<file path="src/rtl/spm_arbiter_pkg.sv">
// spm_arbiter_pkg: shared strobe/direction encodings, owner states and starvation defaults for the SPM port-B arbiter
package spm_arbiter_pkg;

    localparam logic READ     = 1'b1;
    localparam logic WRITE    = 1'b0;
    localparam logic ENABLE_  = 1'b0;
    localparam logic DISABLE_ = 1'b1;

    localparam int STARVE_LIMIT_DEF = 7;

    typedef enum logic [1:0] {
        OWN_IDLE = 2'd0,
        OWN_MEM  = 2'd1,
        OWN_DMA  = 2'd2
    } owner_t;

    // Saturating count of consecutive cycles DMA waited; any cycle it is not waiting clears it.
    function automatic logic [3:0] starve_next(input logic [3:0] cnt, input logic waiting, input logic [3:0] limit);
        return !waiting ? 4'd0 : (cnt == limit ? limit : cnt + 4'd1);
    endfunction

endpackage

</file>
<file path="src/rtl/spm_arbiter.sv">
// spm_arbiter: fixed MEM-priority arbiter with DMA anti-starvation in front of SPM port B, one access per cycle
module spm_arbiter
    import spm_arbiter_pkg::*;
#(
    parameter int STARVE_LIMIT = STARVE_LIMIT_DEF
) (
    input  logic        clk,
    input  logic        reset_,
    input  logic        mem_req,
    input  logic        mem_rw,
    input  logic [11:0] mem_addr,
    input  logic [31:0] mem_wr_data,
    output logic        mem_gnt,
    output logic        mem_ack,
    output logic [31:0] mem_rd_data,
    input  logic        dma_req,
    input  logic        dma_rw,
    input  logic [11:0] dma_addr,
    input  logic [31:0] dma_wr_data,
    output logic        dma_gnt,
    output logic        dma_ack,
    output logic [31:0] dma_rd_data,
    output logic [11:0] spm_addr,
    output logic        spm_as_,
    output logic        spm_rw,
    output logic [31:0] spm_wr_data,
    input  logic [31:0] spm_rd_data
);

    localparam logic [3:0] LIMIT = 4'(STARVE_LIMIT);

    owner_t     owner;
    logic [3:0] starve_cnt;
    logic       starved;

    always_comb begin
        starved     = starve_cnt == LIMIT;
        mem_gnt     = reset_ && mem_req && !(dma_req && starved);
        dma_gnt     = reset_ && dma_req && (!mem_req || starved);
        spm_as_     = (mem_gnt || dma_gnt) ? ENABLE_ : DISABLE_;
        spm_rw      = mem_gnt ? mem_rw : dma_gnt ? dma_rw : READ;
        spm_addr    = mem_gnt ? mem_addr : dma_gnt ? dma_addr : 12'd0;
        spm_wr_data = mem_gnt ? mem_wr_data : dma_gnt ? dma_wr_data : 32'd0;
        // Gating with reset_ kills the ack of an access issued just before reset asserts.
        mem_ack     = reset_ && owner == OWN_MEM;
        dma_ack     = reset_ && owner == OWN_DMA;
        mem_rd_data = spm_rd_data;
        dma_rd_data = spm_rd_data;
    end

    always_ff @(posedge clk) begin
        if (!reset_) begin
            owner      <= OWN_IDLE;
            starve_cnt <= 4'd0;
        end else begin
            owner      <= mem_gnt ? OWN_MEM : dma_gnt ? OWN_DMA : OWN_IDLE;
            starve_cnt <= starve_next(starve_cnt, dma_req && !dma_gnt, LIMIT);
        end
    end

endmodule

</file>
<file path="config.mk">
export PLATFORM = ihp-sg13g2
export DESIGN_NAME = spm_arbiter
export DESIGN_NICKNAME = d
export VERILOG_FILES = /design/src/rtl/spm_arbiter_pkg.sv /design/src/rtl/spm_arbiter.sv
export SDC_FILE = /design/constraint.sdc
export NUM_CORES = 1
export LEC_CHECK = 0
export ABC_CLOCK_PERIOD_IN_PS = 1400
export BUFFER_PORTS_ARGS = -buffer_cell sg13g2_buf_2
export CAP_MARGIN = 25
export CELL_PAD_IN_SITES_DETAIL_PLACEMENT = 1
export CELL_PAD_IN_SITES_GLOBAL_PLACEMENT = 2
export CORE_MARGIN = 20
export CORE_UTILIZATION = 18
export DETAILED_ROUTE_END_ITERATION = 10
export PLACE_DENSITY = 0.95
export SYNTH_ARGS = -nofsm -noshare
export SYNTH_HDL_FRONTEND = slang
export SYNTH_SLANG_ARGS = --single-unit
</file>
<file path="constraint.sdc">
create_clock -name clk -period 1.4 [get_ports clk]
set_clock_uncertainty 0.05 [all_clocks]
set_input_delay 0.14 -clock clk [delete_from_list [all_inputs] [get_ports clk]]
set_output_delay 0.14 -clock clk [all_outputs]
set_load 0.02 [all_outputs]
</file>
==> results.sh, run 1 <==
export IMPL_cp_cell_sequence="and3_2 > a21oi_2 > buf_8 > buf_2 > o21ai_1 > buf_2"
export IMPL_hold_viol=0
export IMPL_worst_pin_slew_ps=175
export IMPL_path_class="register to primary output"
export IMPL_antenna_found_initial=0
export IMPL_clk_pin_slew_worst_paths_ps=30
export IMPL_layout_common_cells="buf_2, o21ai_1, nand2_1"
export IMPL_end_kind="primary output"
export IMPL_clk_path_buf_depth=2
export IMPL_dr_total_vias=2305
export IMPL_die_area_um2=29900
export IMPL_synth_xor_area_share_pct=0.913
export IMPL_synthFlopType="dfrbpq_1"
export IMPL_layout_nets=542
export IMPL_ir_drop_uv=2170
export IMPL_synth_cell_type_count=23
export IMPL_hold_buffers=0
export IMPL_start_kind="register"
export IMPL_grt_overflow=0
export IMPL_clockRootBuffer="buf_4"
export IMPL_cts_buffers=3
export IMPL_synth_comb_area_leader="simple AND/OR/NAND/NOR gates"
export IMPL_first_pass_iters=4
export IMPL_p_leak_nw=784
export IMPL_ys_seq_elements=6
export IMPL_antenna_cells=0
export IMPL_cp_required_ps=1210
export IMPL_placed_cell_area_um2=3970
export IMPL_htree_levels=1
export IMPL_rsz0062_at_grt="no"
export IMPL_drc=0
export IMPL_synth_cells=309
export IMPL_fin_area_um2=4080
export IMPL_ys_warn_count=1
export IMPL_synth_simple_area_share_pct=32.6
export IMPL_setup_tns_ps=0
export IMPL_fmax_mhz=762
export IMPL_max_stage_delay_ps=210
export IMPL_hp_class="input port to register"
export IMPL_worstPathMaxFanout=8
export IMPL_synth_cell_area_um2=3180
export IMPL_cts_tree="built"
export IMPL_synthMuxAreaShare_pct=0
export IMPL_power_density_nw_per_um2=181
export IMPL_globalplace_congestion=0.615
export IMPL_drv_slew=0
export IMPL_clock_sink_count=6
export IMPL_via_per_inst=5.57
export IMPL_drive_gt1_share_pct=40.3
export IMPL_min_period_over_period_pct=93.7
export IMPL_wire_per_inst_um=30.3
export IMPL_crit_slowest_cell="dfrbpq_1"
export IMPL_grt_pass1_wl_um=17900
export IMPL_ys_seq_area_share_pct=9.25
export IMPL_maxSlewHeadroom_pct=93.0
export IMPL_io_pins=240
export IMPL_final_antenna_net_count=0
export IMPL_max_cap_viol_count=0
export IMPL_final_common_cell="buf_2"
export IMPL_synth_compound_area_share_pct=27.1
export IMPL_num_rows=34
export IMPL_coreArea_um2=17000
export IMPL_drt_wl_total_um=12500
export IMPL_area_growth_pct=28.4
export IMPL_initial_core_util_pct=18.7
export IMPL_grt_use_total_pct=5.33
export IMPL_setup_viol_count_final=0
export IMPL_grt_max_degree=9
export IMPL_grt_pass1_vias=2373
export IMPL_syn_avg_cell_area_um2=10.3
export IMPL_die_y_um=173
export IMPL_place_hpwl_um=10800
export IMPL_nWellTaps=0
export IMPL_die_w_um=173
export IMPL_drv_fanout=0
export IMPL_arrival_ps=1120
export IMPL_clkLatencyLatePin_ps=160
export IMPL_initialDrtViolationCount=109
export IMPL_crit_top_cell="buf_2"
export IMPL_status="finished clean"
export IMPL_numPortBuffers=143
export IMPL_period_minus_slack_ps=1310
cell usage after synthesis, drive strengths merged (2+ instances only):
| library cell | instances | area [um2] |
|---|---|---|
| and2 | 3 | 27.2 |
| nor2 | 3 | 21.8 |
| o21ai | 90 | 816 |
| inv | 5 | 27.2 |
| nor2b | 2 | 18.1 |
| buf | 95 | 925 |
| dfrbpq | 6 | 294 |
| a21oi | 3 | 32.7 |
| nand2 | 48 | 348 |
| and3 | 46 | 584 |
| nor3 | 2 | 18.1 |
where the power goes:
group	total, W	internal (W)	switching, W
logic	0.000378	0.000173	0.000206
registers	0.000238	0.000237	0.00000161
clock network	0.000122	0.0000780	0.0000429
final timing paths:
path                                          startpoint                  endpoint  slack (ps)  depth (start not counted)
worst max-delay path            starve_cnt[2]$_SDFF_PN0_           spm_wr_data[17]          90                          6
worst min-delay path                             dma_req  starve_cnt[3]$_SDFF_PP0_         140                          3
worst max register to register  starve_cnt[2]$_SDFF_PN0_       owner[1]$_SDFF_PP0_         470                          4
worst min register to register  starve_cnt[0]$_SDFF_PN0_  starve_cnt[0]$_SDFF_PN0_         240                          1
state kept, by name, indices dropped and copies added (netlist names):
register    cells
starve_cnt      4
owner           2
kinds of logic after synthesis:
| logic type | count (synthesis) |
|---|---|
| and+or+nand+nor | 106 |
| xor gates and xnor gates | 2 |
| buffers and inverters | 100 |
| other | 1 |
| DFF | 6 |
| AOI/OAI and AO/OA | 94 |
worst max-delay path: cells and delay by family, from the launching register on:
| kind | cells | cell delay (ps) |
|---|---|---|
| flip-flops | 1 | 210 |
| buffers and inverters | 3 | 350 |
| AND/OR/NAND/NOR | 1 | 170 |
| AO/OA/AOI/OAI | 2 | 230 |
through the flow:
stage | total power [W] | util (%) | cells | hold WS, ps | setup WS, ps
5_1_grt | 0.000780 | 24.0 | 414 | 153 | 14.4
3_5_place_dp | 0.000617 | 23.3 | 407 | 230 | 137
2_1_floorplan | 0.000539 | - | 314 | 178 | 383
3_3_place_gp | 0.000603 | 23.3 | 407 | 230 | 172
6_report | 0.000738 | 24.0 | 414 | 141 | 87.9
4_1_cts | 0.000741 | 23.7 | 412 | 135 | 30.1
timing repair:
item                       in CTS  in global routing
setup buffers                   2                  2
pin swaps                       1                  3
setup endpoints to repair      26                 34
gates resized for setup         2                  9
per-layer routing:
metal / GRT usage, % / wire length, um / up-vias
Metal5: 0 / 0 / -
Metal4: 0.376 / 523 / 0
Metal3: 7.53 / 4980 / 77
Metal2: 14.3 / 7050 / 1044
Metal1: - / - / 1184
cell type report:
class	instances	area, um2
multi-input cells	202	1930
inverters	5	27.2
tie cells	6	43.5
repair buffers	192	1740
flip-flops and latches	6	296
fillers	1390	12900
clock buffers	3	43.5
(Power assumes the default switching activity.)
==> run 2, diff against run 1 <==
--- a/config.mk
+++ b/config.mk
@@ -6,7 +6,7 @@
 export NUM_CORES = 1
 export LEC_CHECK = 0
 export ABC_CLOCK_PERIOD_IN_PS = 1400
-export BUFFER_PORTS_ARGS = -buffer_cell sg13g2_buf_2
+export BUFFER_PORTS_ARGS = -buffer_cell sg13g2_buf_4
 export CAP_MARGIN = 25
 export CELL_PAD_IN_SITES_DETAIL_PLACEMENT = 1
 export CELL_PAD_IN_SITES_GLOBAL_PLACEMENT = 2
==> run 2 against run 1 <==
Against the previous run: wire length decreased by 0.37%; first-iteration DRC count decreased by 4.6%; final cell count increased by 0.48%; combinational power increased by 25%; sequential power about the same; utilization increased by 4.7 points; sequential share of layout area decreased by 1.2 points; critical path depth unchanged; largest power group unchanged; non-clock buffer count increased by 2; die area unchanged; critical endpoint is now spm_wr_data[22].
==> results.sh, run 2 (synthesized netlist as in run 1, its figures left out) <==
export IMPL_grt_pass1_wl_um=18500
export IMPL_first_pass_iters=4
export IMPL_ir_drop_uv=2380
export IMPL_coreArea_um2=17000
export IMPL_die_w_um=173
export IMPL_max_stage_delay_ps=210
export IMPL_p_leak_nw=756
export IMPL_setup_viol_count_final=0
export IMPL_htree_levels=1
export IMPL_max_cap_viol_count=0
export IMPL_largest_register_ffs=4
export IMPL_antenna_found_initial=0
export IMPL_die_y_um=173
export IMPL_numPortBuffers=143
export IMPL_wire_per_inst_um=30.1
export IMPL_num_rows=34
export IMPL_initialDrtViolationCount=104
export IMPL_maxSlewHeadroom_pct=92.0
export IMPL_min_period_over_period_pct=94.3
export IMPL_die_area_um2=29900
export IMPL_drive_gt1_share_pct=40.9
export IMPL_clock_sink_count=6
export IMPL_seqCellArea_um2=298
export IMPL_multiInputGateArea_um2=1940
export IMPL_io_pins=240
export IMPL_fmax_mhz=758
export IMPL_grt_max_degree=9
export IMPL_globalplace_congestion=0.604
export IMPL_hp_class="input port to register"
export IMPL_clk_path_buf_depth=2
export IMPL_grt_use_total_pct=5.45
export IMPL_clk_pin_slew_worst_paths_ps=30
export IMPL_dp_worst_setup_slack_ps=112
export IMPL_clkLatencyLatePin_ps=160
export IMPL_worst_pin_slew_ps=199
export IMPL_hold_buffers=0
export IMPL_final_antenna_net_count=0
export IMPL_place_hpwl_um=11100
export IMPL_grt_pass1_vias=2481
export IMPL_crit_slowest_cell="dfrbpq_1"
export IMPL_area_growth_pct=53.6
export IMPL_maxUsedRoutingLayer="Metal4"
export IMPL_hold_viol=0
export IMPL_status="finished clean"
export IMPL_cts_tree="built"
export IMPL_dpl_cell_count=409
export IMPL_power_density_nw_per_um2=169
export IMPL_antenna_cells=0
export IMPL_crit_top_cell="buf_4"
export IMPL_grt_overflow=0
export IMPL_start_kind="register"
export IMPL_wl_metal3_um=5100
export IMPL_reg_top3="starve_cnt: 4 flops, owner: 2 flops"
export IMPL_drv_fanout=0
export IMPL_drc=0
export IMPL_cts_buffers=3
export IMPL_crit_buf_inv=3
export IMPL_regMostFlops="starve_cnt"
export IMPL_nWellTaps=0
export IMPL_cp_top_family="buffers and inverters"
export IMPL_cp_required_ps=1210
export IMPL_layout_nets=544
export IMPL_dr_total_vias=2242
export IMPL_wl_metal2_um=7210
export IMPL_cp_cell_sequence="and3_2 > a21oi_2 > buf_4 > buf_4 > o21ai_1 > buf_4"
export IMPL_arrival_ps=1130
export IMPL_n_fill_cell=1343
export IMPL_via_per_inst=5.39
export IMPL_initial_core_util_pct=18.7
export IMPL_setup_slack_ps=79.9
export IMPL_end_kind="primary output"
export IMPL_wl_metal4_um=193
export IMPL_period_minus_slack_ps=1320
export IMPL_layout_common_cells="buf_4, o21ai_1, nand2_1"
export IMPL_drt_wl_total_um=12500
export IMPL_worstPathMaxFanout=8
export IMPL_path_class="register to primary output"
export IMPL_drv_slew=0
export IMPL_stdcell_count=416
export IMPL_clockRootBuffer="buf_4"
export IMPL_final_common_cell="buf_4"
-- run 2: cell count changes in the layout (fill, tap and decap cells not counted) --
cell and delta:
buf_1 +1, dfrbpq_1 -1, dfrbpq_2 +1, a21oi_1 -1, buf_4 +143, buf_2 -142
a21oi_2 +1
-- run 2: path summary, 6_finish.rpt --
kind	slack (ps)	start	endpoint	cells past startpoint
worst min-delay path	110	dma_req	starve_cnt[3]$_SDFF_PP0_	3
worst max-delay path	80	starve_cnt[2]$_SDFF_PN0_	spm_wr_data[22]	6
worst min register to register	230	starve_cnt[0]$_SDFF_PN0_	starve_cnt[0]$_SDFF_PN0_	1
worst max register to register	420	starve_cnt[2]$_SDFF_PN0_	owner[1]$_SDFF_PP0_	4
-- run 2: power by group --
part           total (W)  switching (W)  internal, W
combinational   0.000471       0.000207     0.000264
clock           0.000117      0.0000380    0.0000779
sequential      0.000239     0.00000159     0.000237
-- run 2: what timing repair did --
item                                    4_1_cts  5_1_grt
setup buffers                                 2        2
resized for setup                             2       11
gates cloned                                  0        0
pin swaps                                     1        3
endpoints found under the setup margin       18       35
-- run 2: cell type report --
type | count | area share, %
Multi-Input combinational cell | 202 | 39.7
Sequential cell | 6 | 6.09
Timing Repair Buffer | 194 | 51.9
Tie cell | 6 | 0.892
Clock buffer | 3 | 0.892
Inverter | 5 | 0.557
-- run 2: stage by stage --
stage	hold WS (ps)	util, %	instance area (um2)	TNS [ps]	power [W]
6_report	114	28.7	4880	0	0.000826
5_1_grt	114	28.7	4880	-0.615	0.000877
4_1_cts	104	28.4	4840	0	0.000832
3_5_place_dp	230	28.0	4770	0	0.000710
3_3_place_gp	230	28.0	4770	0	0.000696
2_1_floorplan	178	-	3220	0	0.000539
-- run 2: layer usage --
metal | global-route usage [%] | up-vias
Metal5 | 0 | -
Metal4 | 0.376 | 0
Metal3 | 7.89 | 40
Metal2 | 14.4 | 1012
Metal1 | - | 1190
-- run 2: tightest hold or removal path, stage by stage --
cell and delay [ps]:
buf_4 70, nand2_1 40, nor3_1 40
==> run 3, diff against run 2 <==
--- a/config.mk
+++ b/config.mk
@@ -14,6 +14,7 @@
 export CORE_UTILIZATION = 18
 export DETAILED_ROUTE_END_ITERATION = 10
 export PLACE_DENSITY = 0.95
+export SETUP_SLACK_MARGIN = 0.2
 export SYNTH_ARGS = -nofsm -noshare
 export SYNTH_HDL_FRONTEND = slang
 export SYNTH_SLANG_ARGS = --single-unit
==> run 3 against run 2 <==
Against the previous run: via count is 3.7% higher; design area rose by 9.0%; first-iteration DRC count is 26% lower; critical path depth grew 1; critical path type unchanged.
==> results.sh, run 3 (synthesized netlist as in run 1, its figures left out) <==
export IMPL_reg_top3="starve_cnt: 4 flops, owner: 2 flops"
export IMPL_wl_metal4_um=288
export IMPL_layout_common_cells="buf_4, o21ai_1, nand2_1"
export IMPL_coreArea_um2=17000
export IMPL_via_per_inst=5.32
export IMPL_worstPathMaxFanout=4
export IMPL_ir_drop_uv=2770
export IMPL_num_rows=34
export IMPL_layout_nets=565
export IMPL_wl_metal2_um=7590
export IMPL_dp_worst_setup_slack_ps=112
export IMPL_drc=0
export IMPL_worst_pin_slew_ps=187
export IMPL_power_density_nw_per_um2=166
export IMPL_final_antenna_net_count=0
export IMPL_hold_depth=3
export IMPL_period_minus_slack_ps=1310
export IMPL_clk_pin_slew_worst_paths_ps=30
export IMPL_grt_overflow=0
export IMPL_max_stage_delay_ps=200
export IMPL_fmax_mhz=766
export IMPL_setup_tns_ps=0
export IMPL_crit_slowest_cell="dfrbpq_2"
export IMPL_die_y_um=173
export IMPL_first_pass_iters=4
export IMPL_place_hpwl_um=11100
export IMPL_antenna_found_initial=0
export IMPL_hold_viol=0
export IMPL_setup_viol_count_final=0
export IMPL_clockRootBuffer="buf_4"
export IMPL_drt_wl_total_um=13100
export IMPL_final_common_cell="buf_4"
export IMPL_hp_class="input port to register"
export IMPL_clock_sink_count=6
export IMPL_min_period_over_period_pct=93.3
export IMPL_htree_levels=1
export IMPL_numPortBuffers=143
export IMPL_dr_total_vias=2325
export IMPL_antenna_cells=0
export IMPL_drive_gt1_share_pct=42.1
export IMPL_crit_top_cell="buf_8"
export IMPL_p_sw_w=0.000262
export IMPL_hold_buffers=0
export IMPL_nWellTaps=0
export IMPL_end_kind="primary output"
export IMPL_path_class="register to primary output"
export IMPL_cp_required_ps=1210
export IMPL_p_clk_share_pct=13.7
export IMPL_globalplace_congestion=0.604
export IMPL_final_util_pct=31.2
export IMPL_placed_cell_area_um2=4770
export IMPL_clkLatencyLatePin_ps=160
export IMPL_drv_slew=0
export IMPL_die_area_um2=29900
export IMPL_regMostFlops="starve_cnt"
export IMPL_wl_metal3_um=5170
export IMPL_cts_buffers=3
export IMPL_grt_max_degree=9
export IMPL_wire_per_inst_um=29.9
export IMPL_largest_register_ffs=4
export IMPL_reg2reg_depth=8
export IMPL_p_int_w=0.000620
export IMPL_setup_slack_ps=94.2
export IMPL_die_w_um=173
export IMPL_area_growth_pct=67.4
export IMPL_initialDrtViolationCount=77
export IMPL_drv_fanout=0
export IMPL_grt_pass1_wl_um=19600
export IMPL_p_leak_nw=735
export IMPL_clk_path_buf_depth=2
export IMPL_rsz0062_at_grt="yes"
export IMPL_grt_pass1_vias=2619
export IMPL_io_pins=240
export IMPL_arrival_ps=1120
export IMPL_p_sw_share_pct=29.7
export IMPL_maxSlewHeadroom_pct=92.5
export IMPL_combPwrFrac_pct=59.3
export IMPL_fin_area_um2=5320
export IMPL_max_cap_viol_count=0
export IMPL_status="finished clean"
export IMPL_cp_cell_sequence="and3_2 > a21oi_2 > buf_8 > buf_8 > buf_1 > o21ai_1 > buf_4"
export IMPL_start_kind="register"
export IMPL_power_w=0.000883
export IMPL_cts_tree="built"
export IMPL_initial_core_util_pct=18.7
export IMPL_n_fill_cell=1327
export IMPL_power_frac_seq_pct=27.0
export IMPL_grt_use_total_pct=5.78
-- run 3: changes by cell type in the layout (fill, tap and decap cells not counted) --
| cell | previous run | this run |
|---|---|---|
| and2_1 | 3 | 2 |
| and2_2 | 0 | 1 |
| buf_1 | 33 | 43 |
| buf_16 | 0 | 4 |
| buf_2 | 11 | 12 |
| buf_4 | 151 | 148 |
| buf_8 | 2 | 11 |
| dfrbpq_1 | 4 | 2 |
| dfrbpq_2 | 2 | 4 |
-- run 3: area by class of cell --
cell class | count | area [um2] | area share (%)
inverters | 5 | 27.2 | 0.512
clock buffers | 3 | 43.5 | 0.819
multi-input cells | 202 | 1940 | 36.4
repair buffers | 215 | 2970 | 55.8
flip-flops and latches | 6 | 301 | 5.66
tie cells | 6 | 43.5 | 0.819
-- run 3: repair_timing --
action | in CTS | in global routing
setup buffers | 22 | 3
cloned | 0 | 0
endpoints found under the setup margin | 47 | 47
resized for setup | 43 | 5
pin swaps | 47 | 8
-- run 3: metrics by stage --
step	cells	hold WS, ps
floorplan	314	178
global route	437	107
detailed placement	409	230
finish	437	107
global placement	409	230
CTS	434	103
-- run 3: power by group through the flow --
| stage | Combinational [W] | Clock, W | Sequential [W] |
|---|---|---|---|
| final | 0.000523 | 0.000121 | 0.000238 |
| after global routing | 0.000564 | 0.000134 | 0.000238 |
| after CTS | 0.000523 | 0.000120 | 0.000238 |
| after detailed placement | 0.000470 | 0 | 0.000240 |
| after global placement | 0.000456 | 0 | 0.000240 |
| after floorplan | 0.000299 | 0 | 0.000240 |
-- run 3: path summary, 6_finish.rpt --
kind | from | to | slack, ps
hold / removal | dma_req | starve_cnt[3]$_SDFF_PP0_ | 110
setup reg to reg | starve_cnt[0]$_SDFF_PN0_ | owner[1]$_SDFF_PP0_ | 220
hold reg to reg | starve_cnt[0]$_SDFF_PN0_ | starve_cnt[0]$_SDFF_PN0_ | 290
setup / recovery | starve_cnt[0]$_SDFF_PN0_ | spm_addr[2] | 90
-- run 3: layer usage --
layer | share of wire [%] | global-route usage (%)
Metal2 | 58 | 15.6
Metal4 | 2.2 | 0.376
Metal5 | 0 | 0
Metal3 | 40 | 8.12
-- run 3: critical path: cells and delay by family, from the launching register on --
| family | cells | cell delay [ps] |
|---|---|---|
| AO/OA/AOI/OAI | 2 | 210 |
| buffers and inverters | 4 | 380 |
| flip-flops | 1 | 200 |
| AND/OR/NAND/NOR | 1 | 160 |
